File: config.mk
export PLATFORM = asap7
export DESIGN_NAME = lcm_engine
export DESIGN_NICKNAME = d
export VERILOG_FILES = /design/src/rtl/lcm_engine.sv
export SDC_FILE = /design/constraint.sdc
export NUM_CORES = 1
export LEC_CHECK = 0
export ABC_AREA = 1
export BUFFER_PORTS_ARGS = -buffer_cell BUFx4_ASAP7_75t_R
export CORE_ASPECT_RATIO = 0.9
export CORE_MARGIN = 2
export CORE_UTILIZATION = 40
export CORNER = BC
export CTS_CLUSTER_DIAMETER = 30
export DETAILED_ROUTE_END_ITERATION = 16
export PLACE_DENSITY_LB_ADDON = 0.3
export SLEW_MARGIN = 10
export SYNTH_ARGS = -nofsm -noshare
export SYNTH_HDL_FRONTEND = slang
export SYNTH_SLANG_ARGS = --single-unit
File: constraint.sdc
# times in ps, capacitances in fF
create_clock -name clk -period 266 [get_ports clk]
set_input_delay 79.8 -clock clk [delete_from_list [all_inputs] [get_ports clk]]
set_output_delay 79.8 -clock clk [all_outputs]
set_load 1 [all_outputs]
File: src/rtl/lcm_engine.sv
// lcm_engine: multi-cycle start/done engine returning GCD and LCM of two unsigned operands.
// Flow: binary (Stein) GCD reduction, restore the common power of two, divide a by g
// (restoring division), then multiply the quotient by b (shift-add).
module lcm_engine #(
  parameter int unsigned WIDTH = 8
) (
  input  logic                 clk,
  input  logic                 reset,
  input  logic                 start,
  input  logic [WIDTH-1:0]     a,
  input  logic [WIDTH-1:0]     b,
  output logic                 ready,
  output logic                 done,
  output logic [WIDTH-1:0]     gcd,
  output logic [2*WIDTH-1:0]   lcm
);

  localparam int unsigned CntW = $clog2(WIDTH + 1);

  typedef enum logic [2:0] {
    StIdle,
    StReduce,
    StRestore,
    StDiv,
    StMul,
    StDone
  } state_e;

  state_e state_q, state_d;

  // Latched operands; rb doubles as the multiplier shift register during MUL.
  logic [WIDTH-1:0]   ra_q, ra_d;
  logic [WIDTH-1:0]   rb_q, rb_d;
  // Stein working pair and count of shared factors of two.
  logic [WIDTH-1:0]   u_q, u_d;
  logic [WIDTH-1:0]   v_q, v_d;
  logic [CntW-1:0]    k_q, k_d;
  // Restored GCD, also the divisor.
  logic [WIDTH-1:0]   g_q, g_d;
  // Divider: partial remainder, and dividend shifting out MSB-first while quotient shifts in.
  logic [WIDTH-1:0]   rem_q, rem_d;
  logic [WIDTH-1:0]   quo_q, quo_d;
  // Shared iteration counter for DIV and MUL.
  logic [CntW-1:0]    cnt_q, cnt_d;
  // Multiplier: shifting multiplicand and accumulating product.
  logic [2*WIDTH-1:0] mcand_q, mcand_d;
  logic [2*WIDTH-1:0] prod_q, prod_d;
  // Result registers.
  logic [WIDTH-1:0]   gcd_q, gcd_d;
  logic [2*WIDTH-1:0] lcm_q, lcm_d;

  // Datapath step values, computed unconditionally and selected by the FSM.
  logic [WIDTH-1:0]   red_u, red_v;
  logic [CntW-1:0]    red_k;
  logic [WIDTH:0]     div_trial;
  logic [WIDTH-1:0]   div_rem, div_quo;
  logic [2*WIDTH-1:0] mul_prod;

  assign ready = (state_q == StIdle);
  assign done  = (state_q == StDone);
  assign gcd   = gcd_q;
  assign lcm   = lcm_q;

  // One Stein reduction step on the working pair.
  always_comb begin
    red_u = u_q;
    red_v = v_q;
    red_k = k_q;
    unique case ({u_q[0], v_q[0]})
      2'b00: begin
        red_u = u_q >> 1;
        red_v = v_q >> 1;
        red_k = k_q + CntW'(1);
      end
      2'b10: red_v = v_q >> 1;
      2'b01: red_u = u_q >> 1;
      2'b11: begin
        if (u_q > v_q) begin
          red_u = (u_q - v_q) >> 1;
        end else begin
          red_v = (v_q - u_q) >> 1;
        end
      end
      default: ;
    endcase
  end

  // One restoring-division step: bring down the next dividend bit and try to subtract g.
  always_comb begin
    div_trial = {rem_q, quo_q[WIDTH-1]} - {1'b0, g_q};
    if (!div_trial[WIDTH]) begin
      div_rem = div_trial[WIDTH-1:0];
      div_quo = {quo_q[WIDTH-2:0], 1'b1};
    end else begin
      div_rem = {rem_q[WIDTH-2:0], quo_q[WIDTH-1]};
      div_quo = {quo_q[WIDTH-2:0], 1'b0};
    end
  end

  // One shift-add multiplication step, consuming the multiplier LSB-first.
  always_comb begin
    mul_prod = prod_q + (rb_q[0] ? mcand_q : '0);
  end

  // Next-state and register-load control.
  always_comb begin
    state_d = state_q;
    ra_d    = ra_q;
    rb_d    = rb_q;
    u_d     = u_q;
    v_d     = v_q;
    k_d     = k_q;
    g_d     = g_q;
    rem_d   = rem_q;
    quo_d   = quo_q;
    cnt_d   = cnt_q;
    mcand_d = mcand_q;
    prod_d  = prod_q;
    gcd_d   = gcd_q;
    lcm_d   = lcm_q;

    unique case (state_q)
      StIdle: begin
        if (start) begin
          ra_d = a;
          rb_d = b;
          u_d  = a;
          v_d  = b;
          k_d  = '0;
          if ((a == '0) || (b == '0)) begin
            // Results are loaded here so they are already valid during the DONE cycle.
            gcd_d   = a | b;
            lcm_d   = '0;
            state_d = StDone;
          end else begin
            state_d = StReduce;
          end
        end
      end

      StReduce: begin
        if (u_q == v_q) begin
          state_d = StRestore;
        end else begin
          u_d = red_u;
          v_d = red_v;
          k_d = red_k;
        end
      end

      StRestore: begin
        g_d     = u_q << k_q;
        rem_d   = '0;
        quo_d   = ra_q;
        cnt_d   = CntW'(WIDTH);
        state_d = StDiv;
      end

      StDiv: begin
        rem_d = div_rem;
        quo_d = div_quo;
        cnt_d = cnt_q - CntW'(1);
        if (cnt_q == CntW'(1)) begin
          // Remainder is zero by construction; the quotient seeds the multiplier.
          mcand_d = {{WIDTH{1'b0}}, div_quo};
          prod_d  = '0;
          cnt_d   = CntW'(WIDTH);
          state_d = StMul;
        end
      end

      StMul: begin
        prod_d  = mul_prod;
        mcand_d = mcand_q << 1;
        rb_d    = rb_q >> 1;
        cnt_d   = cnt_q - CntW'(1);
        if (cnt_q == CntW'(1)) begin
          gcd_d   = g_q;
          lcm_d   = mul_prod;
          state_d = StDone;
        end
      end

      StDone: begin
        state_d = StIdle;
      end

      default: state_d = StIdle;
    endcase
  end

  // State and datapath registers with synchronous clear; reset aborts any operation.
  always_ff @(posedge clk) begin
    if (reset) begin
      state_q <= StIdle;
      ra_q    <= '0;
      rb_q    <= '0;
      u_q     <= '0;
      v_q     <= '0;
      k_q     <= '0;
      g_q     <= '0;
      rem_q   <= '0;
      quo_q   <= '0;
      cnt_q   <= '0;
      mcand_q <= '0;
      prod_q  <= '0;
      gcd_q   <= '0;
      lcm_q   <= '0;
    end else begin
      state_q <= state_d;
      ra_q    <= ra_d;
      rb_q    <= rb_d;
      u_q     <= u_d;
      v_q     <= v_d;
      k_q     <= k_d;
      g_q     <= g_d;
      rem_q   <= rem_d;
      quo_q   <= quo_d;
      cnt_q   <= cnt_d;
      mcand_q <= mcand_d;
      prod_q  <= prod_d;
      gcd_q   <= gcd_d;
      lcm_q   <= lcm_d;
    end
  end

endmodule

File: asap7_excerpts/config.mk
# Some lines of asap7/config.mk
# The design's config.mk overrides what is set with ?=.
export DONT_USE_CELLS          = *x1p*_ASAP7* *xp*_ASAP7*
export DONT_USE_CELLS          += SDF* ICG*
export PLACE_DENSITY ?= 0.60
export MIN_ROUTING_LAYER       ?= M2
export MIN_CLK_ROUTING_LAYER   ?= M4
export MAX_ROUTING_LAYER       ?= M7
File: asap7_excerpts/tech.lef
# Some lines of asap7/lef/asap7_tech_1x_201209.lef
LAYER M2
  TYPE ROUTING ;
  DIRECTION HORIZONTAL ;
  WIDTH 0.018 ;
  PITCH 0.045 0.036 ;
END M2
LAYER M3
  TYPE ROUTING ;
  DIRECTION VERTICAL ;
  PITCH 0.036 ;
  WIDTH 0.018 ;
END M3
LAYER M4
  TYPE ROUTING ;
  DIRECTION HORIZONTAL ;
  PITCH 0.048 ;
  WIDTH 0.024 ;
END M4
LAYER M5
  TYPE ROUTING ;
  DIRECTION VERTICAL ;
  PITCH 0.048 ;
  WIDTH 0.024 ;
END M5
LAYER M6
  TYPE ROUTING ;
  DIRECTION HORIZONTAL ;
  PITCH 0.064 ;
  WIDTH 0.032 ;
END M6
LAYER M7
  TYPE ROUTING ;
  DIRECTION VERTICAL ;
  PITCH 0.064 ;
  WIDTH 0.032 ;
  TYPE ROUTING ;
  DIRECTION VERTICAL ;
END M7
# Some lines of asap7/lef/asap7sc7p5t_28_R_1x_220121a.lef
SITE asap7sc7p5t
  CLASS CORE ;
  SIZE 0.054 BY 0.270 ;
END asap7sc7p5t
File: asap7_excerpts/setRC.tcl
# Some lines of asap7/setRC.tcl
# kohm/um and fF/um, for estimates until the routed wires are extracted.
set_layer_rc -layer M2 -resistance 4.62311E-02 -capacitance 1.84542E-01
set_layer_rc -layer M3 -resistance 3.63251E-02 -capacitance 1.53955E-01
set_layer_rc -layer M4 -resistance 2.03083E-02 -capacitance 1.89434E-01
set_layer_rc -layer M5 -resistance 1.93005E-02 -capacitance 1.71593E-01
set_layer_rc -layer M6 -resistance 1.18619E-02 -capacitance 1.76146E-01
set_layer_rc -layer M7 -resistance 1.25311E-02 -capacitance 1.47030E-01
set_wire_rc -signal -resistance 3.23151E-02 -capacitance 1.73323E-01
set_wire_rc -clock -resistance 5.13971E-02 -capacitance 1.44549E-01
File: asap7_excerpts/cells.lib
/* An excerpt, not the whole library; the values are those that the flow read. Cells: for some kinds
   of gate, the type with the most instances after synthesis (run 1). Some cells of the worst setup
   path after layout (run 1) are included. Some of that path's arcs have their delay table, with
   only the index points near the path's slews and loads. Of an arc's conditions, only those that
   set its delay on the path are kept. Further tables are examples, with their first few index
   points only. All files have the units and conditions of the first. Everything else is left out.
   */
/* asap7/lib/NLDM/asap7sc7p5t_AO_RVT_FF_nldm_211120.lib.gz */
library (asap7sc7p5t_AO_RVT_FF_nldm_211120) {
  delay_model : table_lookup;
  capacitive_load_unit (1,ff);
  leakage_power_unit : "1pW";
  time_unit : "1ps";
  voltage_unit : "1V";
  nom_temperature : 0;
  nom_voltage : 0.77;
  operating_conditions (PVT_0P77V_0C) {
    process : 1;
    temperature : 0;
    voltage : 0.77;
  }
  power_lut_template (power_template_7x7_x1) {
    variable_1 : input_transition_time;
    variable_2 : total_output_net_capacitance;
  }
  cell (AOI21x1_ASAP7_75t_R) {
    area : 0.11664;
    leakage_power () {
      value : 80.7926;
    }
    pin (Y) {
      direction : output;
      function : "(!A1 * !B) + (!A2 * !B)";
      max_capacitance : 23.04;
      internal_power () {
        related_pin : "B";
        when : "(!A1 * !A2)";
        rise_power (power_template_7x7_x1) {
          index_1 ("5, 10, 20");
          index_2 ("0.36, 0.72, 1.44");
          values ( \
            "0.3248, 0.329582, 0.334552", \
            "0.319334, 0.321987, 0.326667", \
            "0.323579, 0.324528, 0.326231" \
          );
        }
      }
    }
    pin (A1) {
      direction : input;
      capacitance : 1.23979;
      rise_capacitance : 1.22328;
      fall_capacitance : 1.23979;
    }
    pin (A2) {
      direction : input;
      capacitance : 1.08977;
      rise_capacitance : 1.08884;
      fall_capacitance : 1.08977;
    }
    pin (B) {
      direction : input;
      capacitance : 1.24162;
      rise_capacitance : 1.24162;
      fall_capacitance : 1.23913;
    }
  }
}
/* asap7/lib/NLDM/asap7sc7p5t_INVBUF_RVT_FF_nldm_220122.lib.gz */
library (asap7sc7p5t_INVBUF_RVT_FF_nldm_211120) {
  lu_table_template (delay_template_7x7_x1) {
    variable_1 : input_net_transition;
    variable_2 : total_output_net_capacitance;
  }
  cell (BUFx6f_ASAP7_75t_R) {
    area : 0.1458;
    pin (Y) {
      direction : output;
      function : "A";
      max_capacitance : 184.32;
      timing () {
        related_pin : "A";
        timing_sense : positive_unate;
        timing_type : combinational;
        cell_fall (delay_template_7x7_x1) {
          index_1 ("40, 80");
          index_2 ("11.52, 23.04");
          values ( \
            "25.426, 30.38", \
            "31.9833, 37.1106" \
          );
        }
      }
    }
    pin (A) {
      direction : input;
      capacitance : 1.33316;
      rise_capacitance : 1.33316;
      fall_capacitance : 1.32962;
    }
  }
  cell (INVx1_ASAP7_75t_R) {
    area : 0.04374;
    leakage_power () {
      value : 32.6162;
    }
    pin (Y) {
      direction : output;
      function : "!A";
      max_capacitance : 46.08;
    }
    pin (A) {
      direction : input;
      capacitance : 0.683716;
      rise_capacitance : 0.683678;
      fall_capacitance : 0.683716;
    }
  }
}
/* asap7/lib/NLDM/asap7sc7p5t_OA_RVT_FF_nldm_211120.lib.gz */
library (asap7sc7p5t_OA_RVT_FF_nldm_211120) {
  lu_table_template (delay_template_7x7_x1) {
    variable_1 : input_net_transition;
    variable_2 : total_output_net_capacitance;
  }
  cell (OAI21x1_ASAP7_75t_R) {
    area : 0.11664;
    pin (Y) {
      direction : output;
      function : "(!A1 * !A2) + (!B)";
      max_capacitance : 46.08;
      timing () {
        related_pin : "B";
        timing_sense : negative_unate;
        timing_type : combinational;
        when : "(!A1 * A2)";
        cell_fall (delay_template_7x7_x1) {
          index_1 ("20, 40");
          index_2 ("2.88, 5.76");
          values ( \
            "15.2334, 21.1872", \
            "19.3571, 26.8192" \
          );
        }
      }
    }
    pin (A1) {
      direction : input;
      capacitance : 1.23921;
      rise_capacitance : 1.23921;
      fall_capacitance : 1.22492;
    }
    pin (A2) {
      direction : input;
      capacitance : 1.07892;
      rise_capacitance : 1.07761;
      fall_capacitance : 1.07892;
    }
    pin (B) {
      direction : input;
      capacitance : 1.37889;
      rise_capacitance : 1.37827;
      fall_capacitance : 1.37889;
    }
  }
}
/* asap7/lib/NLDM/asap7sc7p5t_SIMPLE_RVT_FF_nldm_211120.lib.gz */
library (asap7sc7p5t_SIMPLE_RVT_FF_nldm_250407) {
  lu_table_template (delay_template_7x7) {
    variable_1 : input_net_transition;
    variable_2 : total_output_net_capacitance;
  }
  cell (NAND2x1_ASAP7_75t_R) {
    area : 0.08748;
    cell_leakage_power : 73.0228;
    leakage_power () {
      value : 73.0228;
    }
    pin (Y) {
      direction : output;
      function : "(!A) + (!B)";
      max_capacitance : 46.08;
    }
    pin (A) {
      direction : input;
      capacitance : 1.07898;
      rise_capacitance : 1.07898;
      fall_capacitance : 1.04531;
    }
    pin (B) {
      direction : input;
      capacitance : 1.08055;
      rise_capacitance : 1.07894;
      fall_capacitance : 1.08055;
    }
  }
  cell (NOR2x1_ASAP7_75t_R) {
    area : 0.08748;
    cell_leakage_power : 45.8729;
    leakage_power () {
      value : 45.8729;
    }
    pin (Y) {
      direction : output;
      function : "(!A * !B)";
      max_capacitance : 46.08;
      timing () {
        related_pin : "B";
        timing_sense : negative_unate;
        timing_type : combinational;
        cell_rise (delay_template_7x7) {
          index_1 ("5, 10, 20");
          index_2 ("2.88, 5.76");
          values ( \
            "11.7201, 19.1487", \
            "13.2457, 20.7021", \
            "16.3684, 23.8618" \
          );
        }
      }
    }
    pin (A) {
      direction : input;
      capacitance : 1.08944;
      rise_capacitance : 1.05275;
      fall_capacitance : 1.08944;
    }
    pin (B) {
      direction : input;
      capacitance : 1.10419;
      rise_capacitance : 1.10419;
      fall_capacitance : 1.10223;
    }
  }
  cell (OR2x2_ASAP7_75t_R) {
    area : 0.08748;
    pin (Y) {
      direction : output;
      function : "(A) + (B)";
      max_capacitance : 92.16;
      timing () {
        related_pin : "B";
        timing_sense : positive_unate;
        timing_type : combinational;
        cell_rise (delay_template_7x7) {
          index_1 ("10, 20, 40");
          index_2 ("1.44, 2.88");
          values ( \
            "15.043, 17.3886", \
            "17.8193, 20.1622", \
            "21.6832, 24.0893" \
          );
        }
      }
    }
    pin (A) {
      direction : input;
      capacitance : 0.574119;
      rise_capacitance : 0.561511;
      fall_capacitance : 0.574119;
    }
    pin (B) {
      direction : input;
      capacitance : 0.572042;
      rise_capacitance : 0.572042;
      fall_capacitance : 0.571471;
    }
  }
  cell (XOR2x2_ASAP7_75t_R) {
    area : 0.16038;
    pin (Y) {
      direction : output;
      function : "(A * !B) + (!A * B)";
      max_capacitance : 92.16;
      timing () {
        related_pin : "A";
        timing_sense : non_unate;
        timing_type : combinational;
        cell_rise (delay_template_7x7) {
          index_1 ("20, 40");
          index_2 ("1.44, 2.88, 5.76, 11.52");
          values ( \
            "27.5547, 30.1879, 34.6614, 42.7134", \
            "31.3886, 34.001, 38.463, 46.5056" \
          );
        }
      }
    }
    pin (A) {
      direction : input;
      capacitance : 0.995826;
      rise_capacitance : 0.918719;
      fall_capacitance : 0.995826;
    }
    pin (B) {
      direction : input;
      capacitance : 1.08174;
      rise_capacitance : 1.08174;
      fall_capacitance : 1.0752;
    }
  }
}
/* asap7/lib/NLDM/asap7sc7p5t_SEQ_RVT_FF_nldm_220123.lib */
library (asap7sc7p5t_SEQ_RVT_FF_nldm_220123) {
  lu_table_template (delay_template_7x7) {
    variable_1 : input_net_transition;
    variable_2 : total_output_net_capacitance;
  }
  power_lut_template (passive_power_template_7x1) {
    variable_1 : input_transition_time;
  }
  cell (DFFHQNx1_ASAP7_75t_R) {
    area : 0.2916;
    leakage_power () {
      value : 150.698;
    }
    pin (QN) {
      direction : output;
      function : "IQN";
      max_capacitance : 46.08;
      timing () {
        related_pin : "CLK";
        timing_sense : non_unate;
        timing_type : rising_edge;
        cell_fall (delay_template_7x7) {
          index_1 ("5, 10, 20, 40");
          index_2 ("5.76, 11.52, 23.04");
          values ( \
            "50.4255, 65.2031, 92.4605", \
            "51.954, 66.7169, 93.9906", \
            "54.6668, 69.46, 96.7046", \
            "58.5865, 73.3693, 100.627" \
          );
        }
      }
    }
    pin (CLK) {
      direction : input;
      capacitance : 0.52201;
      rise_capacitance : 0.517449;
      fall_capacitance : 0.52201;
      internal_power () {
        when : "(!D * !QN)";
        fall_power (passive_power_template_7x1) {
          index_1 ("5, 10, 20");
          values ( \
            "0.729938, 0.724046, 0.718802" \
          );
        }
      }
    }
    pin (D) {
      direction : input;
      capacitance : 0.62135;
      rise_capacitance : 0.62135;
      fall_capacitance : 0.619256;
    }
    ff (IQN,IQNN) {
      clocked_on : "CLK";
      next_state : "!D";
    }
  }
}
Cells and area after synthesis (run 1), for the excerpt's cell types
{ "synth_cells_by_type": {"columns": ["cell", "n", "area_um2"], "rows": [
  ["INVx1", 164, 7.173],
  ["AOI21x1", 125, 14.580],
  ["DFFHQNx1", 123, 35.867],
  ["NOR2x1", 112, 9.798],
  ["NAND2x1", 106, 9.273],
  ["OAI21x1", 76, 8.865],
  ["XOR2x2", 40, 6.415],
  ["OR2x2", 7, 0.612],
  ["BUFx6f", 4, 0.583],
  ["other types (26)", 364, 37.471],
  ["all cells", 1121, 130.637]
]} }

Cell delays on the worst setup path of the routed design (run 1)
With extracted wires. A load is pins plus wire; the timer also models wire resistance, so a delay can differ from the table's value at that load.
{ "layout_path_start": {"path_kind": "register to register", "launch_clk_at_ps": 61.3} }
{ "layout_arcs": {"columns": ["cell", "arc", "edges", "wire_delay_in_ps", "in_slew_ps", "output_load_fF", "arc_delay_ps", "t_out_ps"], "rows": [
  ["DFFHQNx1", "CLK to QN", "rise to fall", 0.0, 12.0, 6.67, 54.1, 115.4],
  ["BUFx6f", "A to Y", "fall to fall", 0.9, 44.9, 11.74, 25.9, 142.1],
  ["NOR2x1", "B to Y", "fall to rise", 0.8, 15.3, 4.92, 19.7, 162.6],
  ["XOR2x2", "A to Y", "rise to rise", 1.2, 35.4, 3.27, 33.6, 197.4],
  ["NOR2x1", "A to Y", "rise to fall", 0.2, 14.8, 3.53, 16.6, 214.3],
  ["AOI21x1", "A2 to Y", "fall to rise", 0.3, 23.1, 2.72, 16.8, 231.4],
  ["OAI21x1", "B to Y", "rise to fall", 0.2, 23.2, 4.63, 19.4, 251.0],
  ["AOI21x1", "A2 to Y", "fall to rise", 0.5, 28.0, 2.18, 16.1, 267.6],
  ["OR2x2", "B to Y", "rise to rise", 0.3, 20.8, 1.11, 17.4, 285.3],
  ["NAND2x1", "B to Y", "rise to fall", 0.0, 7.0, 2.76, 9.8, 295.1],
  ["AOI21x1", "A2 to Y", "fall to rise", 0.3, 16.7, 0.72, 10.0, 305.4]
]} }
{ "layout_path_end": {"arrival_time_ps": 305.5, "required_time_ps": 314.4, "setup_slack_ps": 9.0} }

==> impl_summary.log, run 1 <==
INFO  metric status = finished, final reports clean
INFO  metric transition_time_of_the_tightest_slew_check_pin = 164.8 ps
INFO  metric static-leakage-power = 95.78 nW
INFO  metric fin_crit_sh = 0.9663
INFO  metric setup.worst_path.start_class = register
INFO  metric area_growth = 12.75%
INFO  metric cp-end-kind = register
INFO  metric switching_power = 1.880 mW
INFO  metric power_report.internal_total = 2.550 mW
INFO  metric die-area = 487.3 um^2
INFO  metric worst_vdd_drop = 8.824 mV
INFO  metric wirelength_m2 = 1.172 mm
INFO  metric power.clock.fraction = 0.208
INFO  metric yosys_most_used_dff = DFFHQNx1_ASAP7_75t_R
INFO  metric drt_first_iter_violations = 139
INFO  metric drv_cap = 0
INFO  metric clockRootBuffer = BUFx4_ASAP7_75t_R
INFO  metric max-clock-path-buffers = 2
INFO  metric period_needed = 257.0 ps
INFO  metric syn-mean-instance-area = 0.1165 um^2
INFO  metric synth_comb_area_leader = compound AO/OA/AOI/OAI gates
INFO  metric drive_gt1_frac = 0.2668
INFO  metric most_used_cell_cp = AOI21x1_ASAP7_75t_R
INFO  metric power.sequential.fraction = 0.260
INFO  metric reg2reg_depth = 10
INFO  metric timing.setup.tns = 0 ps
INFO  metric power_frac_comb = 0.532
INFO  metric crit_path_cell_trace = BUFx6f, NOR2x1, XOR2x2, NOR2x1, AOI21x1, OAI21x1, AOI21x1, OR2x2, NAND2x1, AOI21x1
INFO  metric floorplan.die.height = 21.14 um
INFO  metric stdcell_count = 1327
INFO  metric place_hpwl = 2.160 mm
INFO  metric finish.net_count = 1212
INFO  metric grt.overflow.total = 0
INFO  metric final_number_of_max_transition_violations = 0
INFO  metric placeableCoreArea = 317.3 um^2
INFO  metric buffer_ports.inserted = 44
INFO  metric cell_types_with_the_largest_area_share_after_synthesis = DFFHQNx1_ASAP7_75t_R (27%), AOI21x1_ASAP7_75t_R (11%), NOR2x1_ASAP7_75t_R (7.5%)
INFO  metric r2r_setup_slack = 9 ps
INFO  metric mappedNetlistNets = 1143
INFO  metric clock-skew-final = 4.192 ps
INFO  metric cts.sink_count = 123
INFO  metric yosysWarningCount = 1
INFO  metric maximum_number_of_pins_on_one_net_before_global_route_repair = 64
INFO  metric drtAntennaViolNets = 0
INFO  metric cp_data_arrival_time = 305 ps
INFO  metric crit_family = simple AND/OR/NAND/NOR gates
INFO  metric layout.cells.most_common = INVx1_ASAP7_75t_R
INFO  metric critPathMaxFanout = 10
INFO  metric timing.final.setup_violations = 0
INFO  metric synthArstFlopShare = 0
INFO  metric hold_path_depth = 2
INFO  metric hold-worst-slack = 27.83 ps
INFO  metric synthesized_area_fraction_occupied_by_ao_oa_aoi_and_oai_cells = 0.3396
INFO  metric yosys.area_share.xor_xnor = 0.05893
INFO  metric std_cell_rows = 62
INFO  metric timing_worst_setup_path_type = register to register
INFO  metric yosys_register_bits = 123
INFO  metric pwr_per_cell_area = 30080 mW/mm^2
INFO  metric crit-reg2reg-launch = rb_q[0]
INFO  metric finalPower = 4.430 mW
INFO  metric hold_violations = 0
INFO  metric tritoncts = done
INFO  metric hold_path_end = cnt_q[3]
INFO  metric layout.core_utilization = 0.4642
INFO  metric route.vias.total = 9346
INFO  metric chipWidth = 23.05 um
INFO  metric cts_inserted_buffers = 17
INFO  metric hold_path_startpoint = reset
INFO  metric globalplace.congestion = 0.5639
INFO  metric cp_data_required_time = 314 ps
INFO  metric cts-hold-fix-buffers = 0
INFO  metric area_share_of_and_or_nand_nor_cells_after_synthesis = 0.2248
INFO  metric start_util = 0.4117
INFO  metric synth-seq-area-share = 0.2746
INFO  metric worst_skew_pair.late_latency = 63 ps
INFO  metric synth_top_area_share = 0.2746
INFO  metric wirelength = 2.750 mm
INFO  metric m3RoutedLength = 1.338 mm
INFO  metric slowest_delay = 54 ps
INFO  metric syn_inst = 1121
INFO  metric first_pass_grt_wire_length = 4.344 mm
INFO  metric synthDistinctLibCells = 35
INFO  metric ioPinCount = 45
INFO  metric detailroute.wirelength.m4 = 200 um
INFO  metric rsz0062_at_grt = no
INFO  metric synth_fa_ha_area_frac = 0.008705
INFO  metric drt_pre_antenna_iters = 4
INFO  metric worst-path-buf-inv = 1
INFO  metric power.share.switching = 0.4244
INFO  metric grt_pass1_vias = 8437
INFO  metric remaining_drc_errors = 0
INFO  metric synth.largest_area_cell = DFFHQNx1_ASAP7_75t_R
INFO  metric vias_per_cell = 7.043
INFO  metric critical_r2r_capture = prod_q[11]
INFO  metric cts_max_level = 4
INFO  metric fmax = 3.890 GHz
INFO  metric slowest_stage = DFFHQNx1_ASAP7_75t_R
INFO  metric placedCellCount = 1292
INFO  metric drt-wirelength-per-cell = 2.072 um
INFO  metric kind_of_path_behind_the_tightest_hold_check = input port to register
INFO  metric slew-limit-headroom = 0.4851
INFO  metric top_layer_used = M5
INFO  metric synth_area = 130.6 um^2
INFO  metric clkTransAtPathRegs = 15 ps
INFO  metric antenna_cells_inserted = 0
INFO  metric grt.total_usage = 0.06833
INFO  metric layout.cells.most_common_list = INVx1_ASAP7_75t_R (163), AOI21x1_ASAP7_75t_R (125), DFFHQNx1_ASAP7_75t_R (123)
==> registers in the layout (all words and copies together) (netlist names) <==
register / count
ra_q: 8
k_q: 4
state_q: 3
v_q: 8
rb_q: 8
quo_q: 8
rem_q: 8
gcd: 8
lcm: 16
prod_q: 16
u_q: 8
g_q: 8
mcand_q: 16
cnt_q: 4
==> worst max-delay path by stage <==
stage,startpoint,end,slack [ps],cells after the start
2_1_floorplan,rb_q[0],lcm[14],18,13
3_3_place_gp,b[3],lcm[4],6,9
3_5_place_dp,b[3],lcm[4],5,9
4_1_cts,state_q[2],done,2,4
5_1_grt,state_q[2],done,0.3,4
6_report,rb_q[0],prod_q[11],9,10
==> power by group through the flow <==
stage	logic, mW	clock network [mW]	registers [mW]
finish	2.36	0.922	1.15
global route	2.46	0.953	1.16
CTS	2.35	0.930	1.15
detailed placement	2.34	0	1.18
global placement	2.33	0	1.18
floorplan	2.03	0	1.14
==> metrics by stage <==
| step | setup WS [ps] | cell area (um^2) |
|---|---|---|
| 2_1_floorplan | 18.11 | 130.6 |
| 3_3_place_gp | 5.845 | 139.6 |
| 3_5_place_dp | 4.569 | 139.6 |
| 4_1_cts | 2.172 | 146.9 |
| 5_1_grt | 0.3467 | 147.3 |
| 6_report | 8.955 | 147.3 |
==> synthesized netlist by cell type (4+ instances only) <==
master and count:
OA21x2_ASAP7_75t_R 56, NOR2x1_ASAP7_75t_R 112, BUFx3_ASAP7_75t_R 8, INVx1_ASAP7_75t_R 164, MAJx2_ASAP7_75t_R 4, AOI21x1_ASAP7_75t_R 125, OR2x2_ASAP7_75t_R 7, NOR2x2_ASAP7_75t_R 8
XNOR2x2_ASAP7_75t_R 8, OA211x2_ASAP7_75t_R 11, AO32x1_ASAP7_75t_R 7, AO22x1_ASAP7_75t_R 13, AND2x2_ASAP7_75t_R 34, OAI21x1_ASAP7_75t_R 76, NAND2x2_ASAP7_75t_R 4, AND3x1_ASAP7_75t_R 25
AO21x1_ASAP7_75t_R 95, OAI22x1_ASAP7_75t_R 9, NOR3x1_ASAP7_75t_R 4, AOI211x1_ASAP7_75t_R 9, DFFHQNx1_ASAP7_75t_R 123, BUFx2_ASAP7_75t_R 38, NAND3x1_ASAP7_75t_R 6, BUFx6f_ASAP7_75t_R 4
NAND2x1_ASAP7_75t_R 106, INVx2_ASAP7_75t_R 5, XOR2x2_ASAP7_75t_R 40, OR4x1_ASAP7_75t_R 8
==> area by class of cell <==
cell class | instances | area, um^2
clock buffer | 20 | 4.680
clock inverter | 12 | 2.595
fill | 1670 | 170.0
inverter | 170 | 7.552
multi-input combinational | 774 | 82.64
sequential | 123 | 35.87
tap | 124 | 3.616
timing repair buffer | 104 | 10.34
==> repair_timing <==
| action | CTS | global route |
|---|---|---|
| setup buffers | 0 | 2 |
| hold endpoints to repair | 0 | 0 |
| gates resized for setup | 1 | 5 |
| gates cloned | 0 | 1 |
| setup endpoints to repair | 1 | 9 |
| pin swaps | 0 | 1 |
==> metal layers <==
| layer | vias to the layer above | GRT usage |
|---|---|---|
| M1 | 3797 | - |
| M2 | 5142 | 0.1662 |
| M7 | - | 0 |
| M5 | 0 | 0.01126 |
| M3 | 365 | 0.1347 |
| M6 | 0 | 0 |
| M4 | 42 | 0.01833 |
==> logic make-up after synthesis <==
kind of cell / count (synthesis)
and+or+nand+nor: 316
adders and majority gates: 7
DFF: 123
xor gates and xnor gates: 48
buffers and inverters: 224
AOI/OAI and AO/OA: 403
No activity file was read; power rests on OpenSTA's default activity.
==> run 2, diff against run 1 <==
- CTS_CLUSTER_SIZE: not set -> 16
- SETUP_SLACK_MARGIN: not set -> 30.0
==> run 2 against run 1 <==
Compared with the run above:
- non-clock buffer count increased by 50
- combinational power increased by 9.3%
- total power increased by 3.9%
- hold slack improved by 9.2 ps
- critical path type is now register to primary output
==> impl_summary.log, run 2 (synthesis gave the netlist of run 1 again) <==
INFO  metric cts_max_level = 4 (unchanged)
INFO  metric switching_power = 1.952 mW (was 1.880 mW)
INFO  metric critical_r2r_capture = rem_q[1] (was prod_q[11])
INFO  metric wirelength = 2.990 mm (was 2.750 mm)
INFO  metric antenna_cells_inserted = 0 (unchanged)
INFO  metric start_util = 0.4117 (unchanged)
INFO  metric die-area = 487.3 um^2 (unchanged)
INFO  metric finish.net_count = 1263 (was 1212)
INFO  metric first_pass_grt_wire_length = 4.521 mm (was 4.344 mm)
INFO  metric vias_per_cell = 7.062 (was 7.043)
INFO  metric status = finished, final reports clean (unchanged)
INFO  metric transition_time_of_the_tightest_slew_check_pin = 84.07 ps (was 164.8 ps)
INFO  metric filler_instances = 1649 (was 1670)
INFO  metric pwr_per_cell_area = 30060 mW/mm^2 (was 30080 mW/mm^2)
INFO  metric worst_skew_pair.late_latency = 64 ps (was 63 ps)
INFO  metric power_report.internal_total = 2.649 mW (was 2.550 mW)
INFO  metric slowest_delay = 43 ps (was 54 ps)
INFO  metric slowest_stage = DFFHQNx1_ASAP7_75t_R (unchanged)
INFO  metric r2r_setup_slack = 24 ps (was 9 ps)
INFO  metric slew-limit-headroom = 0.7373 (was 0.4851)
INFO  metric timing.setup.tns = 0 ps (unchanged)
INFO  metric route.vias.total = 9732 (was 9346)
INFO  metric fin_crit_sh = 0.9183 (was 0.9663)
INFO  metric period_needed = 244.3 ps (was 257.0 ps)
INFO  metric clock-skew-final = 4.908 ps (was 4.192 ps)
INFO  metric register_area = 35.94 um^2 (was 35.87 um^2)
INFO  metric drive_gt1_frac = 0.3270 (was 0.2668)
INFO  metric multiInputGateArea = 84.49 um^2 (was 82.64 um^2)
INFO  metric area_growth = 17.15% (was 12.75%)
INFO  metric hold_violations = 0 (unchanged)
INFO  metric drt_first_iter_violations = 108 (was 139)
INFO  metric placeableCoreArea = 317.3 um^2 (unchanged)
INFO  metric worst_vdd_drop = 8.433 mV (was 8.824 mV)
INFO  metric layout.core_utilization = 0.4824 (was 0.4642)
INFO  metric worst-path-stages = 4 (was 10)
INFO  metric power_frac_comb = 0.561 (was 0.532)
INFO  metric drv_cap = 0 (unchanged)
INFO  metric drtAntennaViolNets = 0 (unchanged)
INFO  metric ioPinCount = 45 (unchanged)
INFO  metric final_number_of_max_transition_violations = 0 (unchanged)
INFO  metric cp_data_arrival_time = 164 ps (was 305 ps)
INFO  metric crit_family = flip-flops (was simple AND/OR/NAND/NOR gates)
INFO  metric std_cell_rows = 62 (unchanged)
INFO  metric critical_path_sink = done (was prod_q[11])
INFO  metric maximum_number_of_pins_on_one_net_before_global_route_repair = 33 (was 64)
INFO  metric grt.overflow.total = 0 (unchanged)
INFO  metric power.share.switching = 0.4243 (was 0.4244)
INFO  metric layout_setup_ws = 21.72 ps (was 8.955 ps)
INFO  metric critPathMaxFanout = 2 (was 10)
INFO  metric grt.total_usage = 0.07204 (was 0.06833)
INFO  metric max-clock-path-buffers = 2 (unchanged)
INFO  metric layout.cells.most_common_list = INVx1_ASAP7_75t_R (156), AOI21x1_ASAP7_75t_R (125), DFFHQNx1_ASAP7_75t_R (118) (was INVx1_ASAP7_75t_R (163), AOI21x1_ASAP7_75t_R (125), DFFHQNx1_ASAP7_75t_R (123))
INFO  metric worst_setup_path_startpoint = state_q[0] (was rb_q[0])
INFO  metric timing.final.setup_violations = 0 (unchanged)
INFO  metric power.sequential.fraction = 0.252 (was 0.260)
INFO  metric cp-end-kind = primary output (was register)
INFO  metric layout.cells.most_common = INVx1_ASAP7_75t_R (unchanged)
INFO  metric cts.sink_count = 123 (unchanged)
INFO  metric cp_data_required_time = 186 ps (was 314 ps)
INFO  metric crit-reg2reg-launch = g_q[0] (was rb_q[0])
INFO  metric power.clock.fraction = 0.187 (was 0.208)
INFO  metric finalPower = 4.601 mW (was 4.430 mW)
INFO  metric dp_slack = 15.22 ps (was 4.569 ps)
INFO  metric m3RoutedLength = 1.501 mm (was 1.338 mm)
INFO  metric drt-wirelength-per-cell = 2.170 um (was 2.072 um)
INFO  metric tritoncts = done (unchanged)
INFO  metric cts_inserted_buffers = 17 (unchanged)
INFO  metric clockRootBuffer = BUFx4_ASAP7_75t_R (unchanged)
INFO  metric wirelength_m2 = 1.228 mm (was 1.172 mm)
INFO  metric timing_worst_setup_path_type = register to primary output (was register to register)
INFO  metric setup.worst_path.start_class = register (unchanged)
INFO  metric detailroute.wirelength.m4 = 209 um (was 200 um)
INFO  metric remaining_drc_errors = 0 (unchanged)
INFO  metric floorplan.die.height = 21.14 um (unchanged)
INFO  metric static-leakage-power = 103.0 nW (was 95.78 nW)
INFO  metric rsz0062_at_grt = yes (was no)
INFO  metric chipWidth = 23.05 um (unchanged)
INFO  metric grt_pass1_vias = 8591 (was 8437)
INFO  metric crit_path_cell_trace = INVx2, BUFx3, AND3x1, BUFx4f (was BUFx6f, NOR2x1, XOR2x2, NOR2x1, AOI21x1, OAI21x1, AOI21x1, OR2x2, NAND2x1, AOI21x1)
INFO  metric place_hpwl = 2.292 mm (was 2.160 mm)
INFO  metric buffer_ports.inserted = 44 (unchanged)
INFO  metric clkTransAtPathRegs = 13 ps (was 15 ps)
INFO  metric fmax = 4.094 GHz (was 3.890 GHz)
INFO  metric globalplace.congestion = 0.5774 (was 0.5639)
INFO  metric worst-path-buf-inv = 3 (was 1)
INFO  metric kind_of_path_behind_the_tightest_hold_check = register to register (was input port to register)
INFO  metric reg2reg_depth = 13 (was 10)
INFO  metric drt_pre_antenna_iters = 4 (unchanged)
## run 2: changes by cell type in the layout (fill, tap and decap cells not counted), moves of 6 or more
cell                 before  now
NAND2x2_ASAP7_75t_R       5   11
NOR2x2_ASAP7_75t_R        8   23
INVx1_ASAP7_75t_R       163  156
NOR2x1_ASAP7_75t_R      112   97
BUFx3_ASAP7_75t_R        48   92
## run 2: cell type report
| cell class | instances | area share |
|---|---|---|
| well taps | 124 | 0.02363 |
| inverters | 170 | 0.05020 |
| flip-flops and latches | 123 | 0.2348 |
| repair buffers | 154 | 0.09898 |
| clock buffers | 21 | 0.02867 |
| multi-input cells | 775 | 0.5521 |
| clock inverters | 11 | 0.01162 |
## run 2: metrics by stage
step	cells	hold slack [ps]	area (um^2)
after floorplan	1121	35.13	131.0
after global placement	1282	36.51	138.9
after detailed placement	1282	36.96	138.9
after CTS	1340	34.09	148.5
after global routing	1378	35.23	153.0
final	1378	36.99	153.0
## run 2: power by group through the flow
stage	clock, mW	combinational (mW)	sequential (mW)
after floorplan	0	2.05	1.14
after global routing	0.888	2.69	1.17
after detailed placement	0	2.34	1.18
after CTS	0.865	2.48	1.16
final	0.858	2.58	1.16
after global placement	0	2.34	1.18
## run 2: worst min-delay path by stage
stage                     startpoint  cells past startpoint  slack (ps)      end
after floorplan               gcd[0]                      1          35   gcd[0]
after global placement        gcd[3]                      1          37   gcd[3]
after detailed placement      gcd[3]                      1          37   gcd[3]
after CTS                       a[2]                      2          34  ra_q[2]
after global routing            a[2]                      2          35  ra_q[2]
final                         gcd[1]                      1          37   gcd[1]
## run 2: metal layers
| layer | part of all wire | track usage |
|---|---|---|
| M2 | 0.41 | 0.1695 |
| M3 | 0.50 | 0.1472 |
| M4 | 0.070 | 0.01714 |
| M5 | 0.017 | 0.01369 |
| M6 | 0 | 0 |
| M7 | 0 | 0 |
## run 2: worst register-to-register path, stage delays in order, from the launching register on
cell and delay [ps]:
DFFHQNx1_ASAP7_75t_R 39, INVx1_ASAP7_75t_R 11, NAND2x1_ASAP7_75t_R 14, FAx1_ASAP7_75t_R 21, AO21x1_ASAP7_75t_R 20, INVx1_ASAP7_75t_R 7, OAI21x1_ASAP7_75t_R 12, INVx1_ASAP7_75t_R 13
NAND2x1_ASAP7_75t_R 14, NAND3x1_ASAP7_75t_R 23, NAND2x2_ASAP7_75t_R 19, NAND2x1_ASAP7_75t_R 15, NAND2x1_ASAP7_75t_R 8, AOI21x1_ASAP7_75t_R 9
## run 2: what timing repair did
action                     in CTS  in global routing
hold buffers                    0                  0
setup buffers                  25                 36
cloned                          1                  2
setup endpoints to repair      48                 55
resized for setup              31                 29
pin swaps                      22                 39
==> run 3, diff against run 2 <==
- clock period: 266 -> 200 ps (I/O delays scaled with it)
==> run 3 against run 2 <==
Compared with the run above:
- the flow now finishes with violations (setup timing)
- global-route usage increased by 0.62 points
- via count increased by 11%
- sequential cell count stayed put
- total power rose by 59%
- final area grew 19%
- combinational power grew 81%
- register-to-register slack worse by 55 ps
- final cell count grew 18%
- clock-buffer cell count rose by 6
- clock skew down 0.28 ps
- critical path type is now register to register
- critical endpoint is now prod_q[11]
- largest cell class unchanged
==> impl_summary.log, run 3 (synthesis gave the netlist of run 1 again) <==
INFO  metric timing_worst_setup_path_type = register to register (was register to primary output)
INFO  metric transition_time_of_the_tightest_slew_check_pin = 64.70 ps (was 84.07 ps)
INFO  metric worst_vdd_drop = 12.20 mV (was 8.433 mV)
INFO  metric area_of_all_placed_cells_without_fillers = 181.7 um^2 (was 153.0 um^2)
INFO  metric finish.net_count = 1512 (was 1263)
INFO  metric floorplan.die.height = 21.14 um (unchanged)
INFO  metric vias_per_cell = 6.647 (was 7.062)
INFO  metric reg2reg_depth = 11 (was 13)
INFO  metric ioPinCount = 45 (unchanged)
INFO  metric start_util = 0.4117 (unchanged)
INFO  metric remaining_drc_errors = 0 (unchanged)
INFO  metric buffer_ports.inserted = 44 (unchanged)
INFO  metric drt_first_iter_violations = 175 (was 108)
INFO  metric pwr_per_cell_area = 40160 mW/mm^2 (was 30060 mW/mm^2)
INFO  metric slew-limit-headroom = 0.7978 (was 0.7373)
INFO  metric first_pass_grt_wire_length = 4.989 mm (was 4.521 mm)
INFO  metric stdcell_count = 1625 (was 1378)
INFO  metric maximum_number_of_pins_on_one_net_before_global_route_repair = 26 (was 33)
INFO  metric final_number_of_max_transition_violations = 0 (unchanged)
INFO  metric placedCellCount = 1486 (was 1282)
INFO  metric timing.setup.tns = -1967 ps (was 0 ps)
INFO  metric hold_violations = 0 (unchanged)
INFO  metric placement.cell_area = 159.7 um^2 (was 138.9 um^2)
INFO  metric hold_path_depth = 2 (was 1)
INFO  metric cts.sink_count = 123 (unchanged)
INFO  metric place_hpwl = 2.438 mm (was 2.292 mm)
INFO  metric grt.total_usage = 0.07825 (was 0.07204)
INFO  metric timing.final.setup_violations = 112 (was 0)
INFO  metric drv_cap = 0 (unchanged)
INFO  metric critPathMaxFanout = 7 (was 2)
INFO  metric layout.cells.most_common_list = BUFx3_ASAP7_75t_R (273), INVx1_ASAP7_75t_R (139), AOI21x1_ASAP7_75t_R (125) (was INVx1_ASAP7_75t_R (156), AOI21x1_ASAP7_75t_R (125), DFFHQNx1_ASAP7_75t_R (118))
INFO  metric drt-wirelength-per-cell = 1.980 um (was 2.170 um)
INFO  metric chipWidth = 23.05 um (unchanged)
INFO  metric hold-worst-slack = 15.10 ps (was 36.99 ps)
INFO  metric drtAntennaViolNets = 0 (unchanged)
INFO  metric tritoncts = done (unchanged)
INFO  metric area_growth = 39.10% (was 17.15%)
INFO  metric kind_of_path_behind_the_tightest_hold_check = input port to register (was register to register)
INFO  metric route.vias.total = 10800 (was 9732)
INFO  metric grt.overflow.total = 0 (unchanged)
INFO  metric cp_data_required_time = 250 ps (was 186 ps)
INFO  metric cts_max_level = 4 (unchanged)
INFO  metric die-area = 487.3 um^2 (unchanged)
INFO  metric clock-skew-final = 4.625 ps (was 4.908 ps)
INFO  metric clkTransAtPathRegs = 11 ps (was 13 ps)
INFO  metric grt_pass1_vias = 9921 (was 8591)
INFO  metric globalplace.congestion = 0.5559 (was 0.5774)
INFO  metric setup.worst_path.start_class = register (unchanged)
INFO  metric fmax = 4.324 GHz
INFO  metric layout_setup_ws = -31.25 ps (was 21.72 ps)
INFO  metric status = finished with violations (was finished, final reports clean)
INFO  metric std_cell_rows = 62 (unchanged)
INFO  metric drt_pre_antenna_iters = 4 (unchanged)
INFO  metric wirelength = 3.217 mm (was 2.990 mm)
INFO  metric period_needed = 231.2 ps
INFO  metric worst_skew_pair.late_latency = 64 ps (about the same)
INFO  metric violations = setup timing
INFO  metric antenna_cells_inserted = 0 (unchanged)
INFO  metric drive_gt1_frac = 0.4684 (was 0.3270)
INFO  metric static-leakage-power = 140.0 nW (was 103.0 nW)
INFO  metric layout.cells.most_common = BUFx3_ASAP7_75t_R (was INVx1_ASAP7_75t_R)
INFO  metric cp_data_arrival_time = 281 ps (was 164 ps)
INFO  metric placeableCoreArea = 317.3 um^2 (unchanged)
INFO  metric fin_crit_sh = 1.156
INFO  metric cts_inserted_buffers = 17 (unchanged)
INFO  metric max-clock-path-buffers = 2 (unchanged)
INFO  metric clockRootBuffer = BUFx4_ASAP7_75t_R (unchanged)
INFO  metric rsz0062_at_grt = yes (unchanged)
INFO  metric cp-end-kind = register (was primary output)
[run 3: timing repair]
action	CTS	global route
pin swaps	54	45
hold buffers	0	0
resized for setup	147	47
cloned	9	2
setup endpoints to repair	145	149
setup buffers	64	34
[run 3: final cells by class]
type / count / area [um^2]
Clock buffer: 27 / 5.118
Clock inverter: 3 / 0.2479
Fill cell: 1560 / 135.6
Sequential cell: 123 / 35.98
Tap cell: 124 / 3.616
Timing Repair Buffer: 400 / 41.74
Timing Repair inverter: 3 / 0.2479
Multi-Input combinational cell: 775 / 86.55
Inverter: 170 / 8.209
[run 3: through the flow]
stage / setup WS (ps) / power, mW / utilization
6_report: -31.25 / 7.298 / 0.5727
5_1_grt: -40.25 / 7.519 / 0.5727
4_1_cts: -29.76 / 7.036 / 0.5562
3_5_place_dp: -30.96 / 5.392 / 0.5033
3_3_place_gp: -27.57 / 5.376 / 0.5033
2_1_floorplan: -38.26 / 4.368 / -
[run 3: power by group]
part / internal [mW] / leakage [nW] / switching [mW] / total (mW)
Combinational: 2.42 / 115 / 2.25 / 4.67
Sequential: 1.33 / 20.4 / 0.181 / 1.51
Clock: 0.708 / 4.96 / 0.405 / 1.11
[run 3: worst max-delay path, stage by stage (launching register included)]
cell and delay (ps):
DFFHQNx2_ASAP7_75t_R 51, BUFx4f_ASAP7_75t_R 24, NOR2x1_ASAP7_75t_R 16, XOR2x2_ASAP7_75t_R 26, NAND2x1_ASAP7_75t_R 10, INVx1_ASAP7_75t_R 12, NAND2x1_ASAP7_75t_R 11, OAI21x1_ASAP7_75t_R 16
AOI21x1_ASAP7_75t_R 15, OR2x2_ASAP7_75t_R 17, NAND2x1_ASAP7_75t_R 9, AOI21x1_ASAP7_75t_R 10
[run 3: worst paths after layout]
path	startpoint	end	slack, ps
max	rb_q[0]	prod_q[11]	-31
min	reset	prod_q[1]	15
max reg2reg	rb_q[0]	prod_q[11]	-31
min reg2reg	ra_q[0]	ra_q[0]	38
[run 3: layer usage]
| layer | vias to the layer above | routed length [um] | global-route usage | share of wire |
|---|---|---|---|---|
| M1 | 4393 | - | - | - |
| M2 | 5876 | 1330 | 0.1941 | 0.41 |
| M3 | 489 | 1561 | 0.1549 | 0.49 |
| M4 | 44 | 281 | 0.01501 | 0.087 |
| M5 | 0 | 43 | 0.01410 | 0.013 |
| M6 | 0 | 0 | 0 | 0 |
| M7 | - | 0 | 0 | 0 |
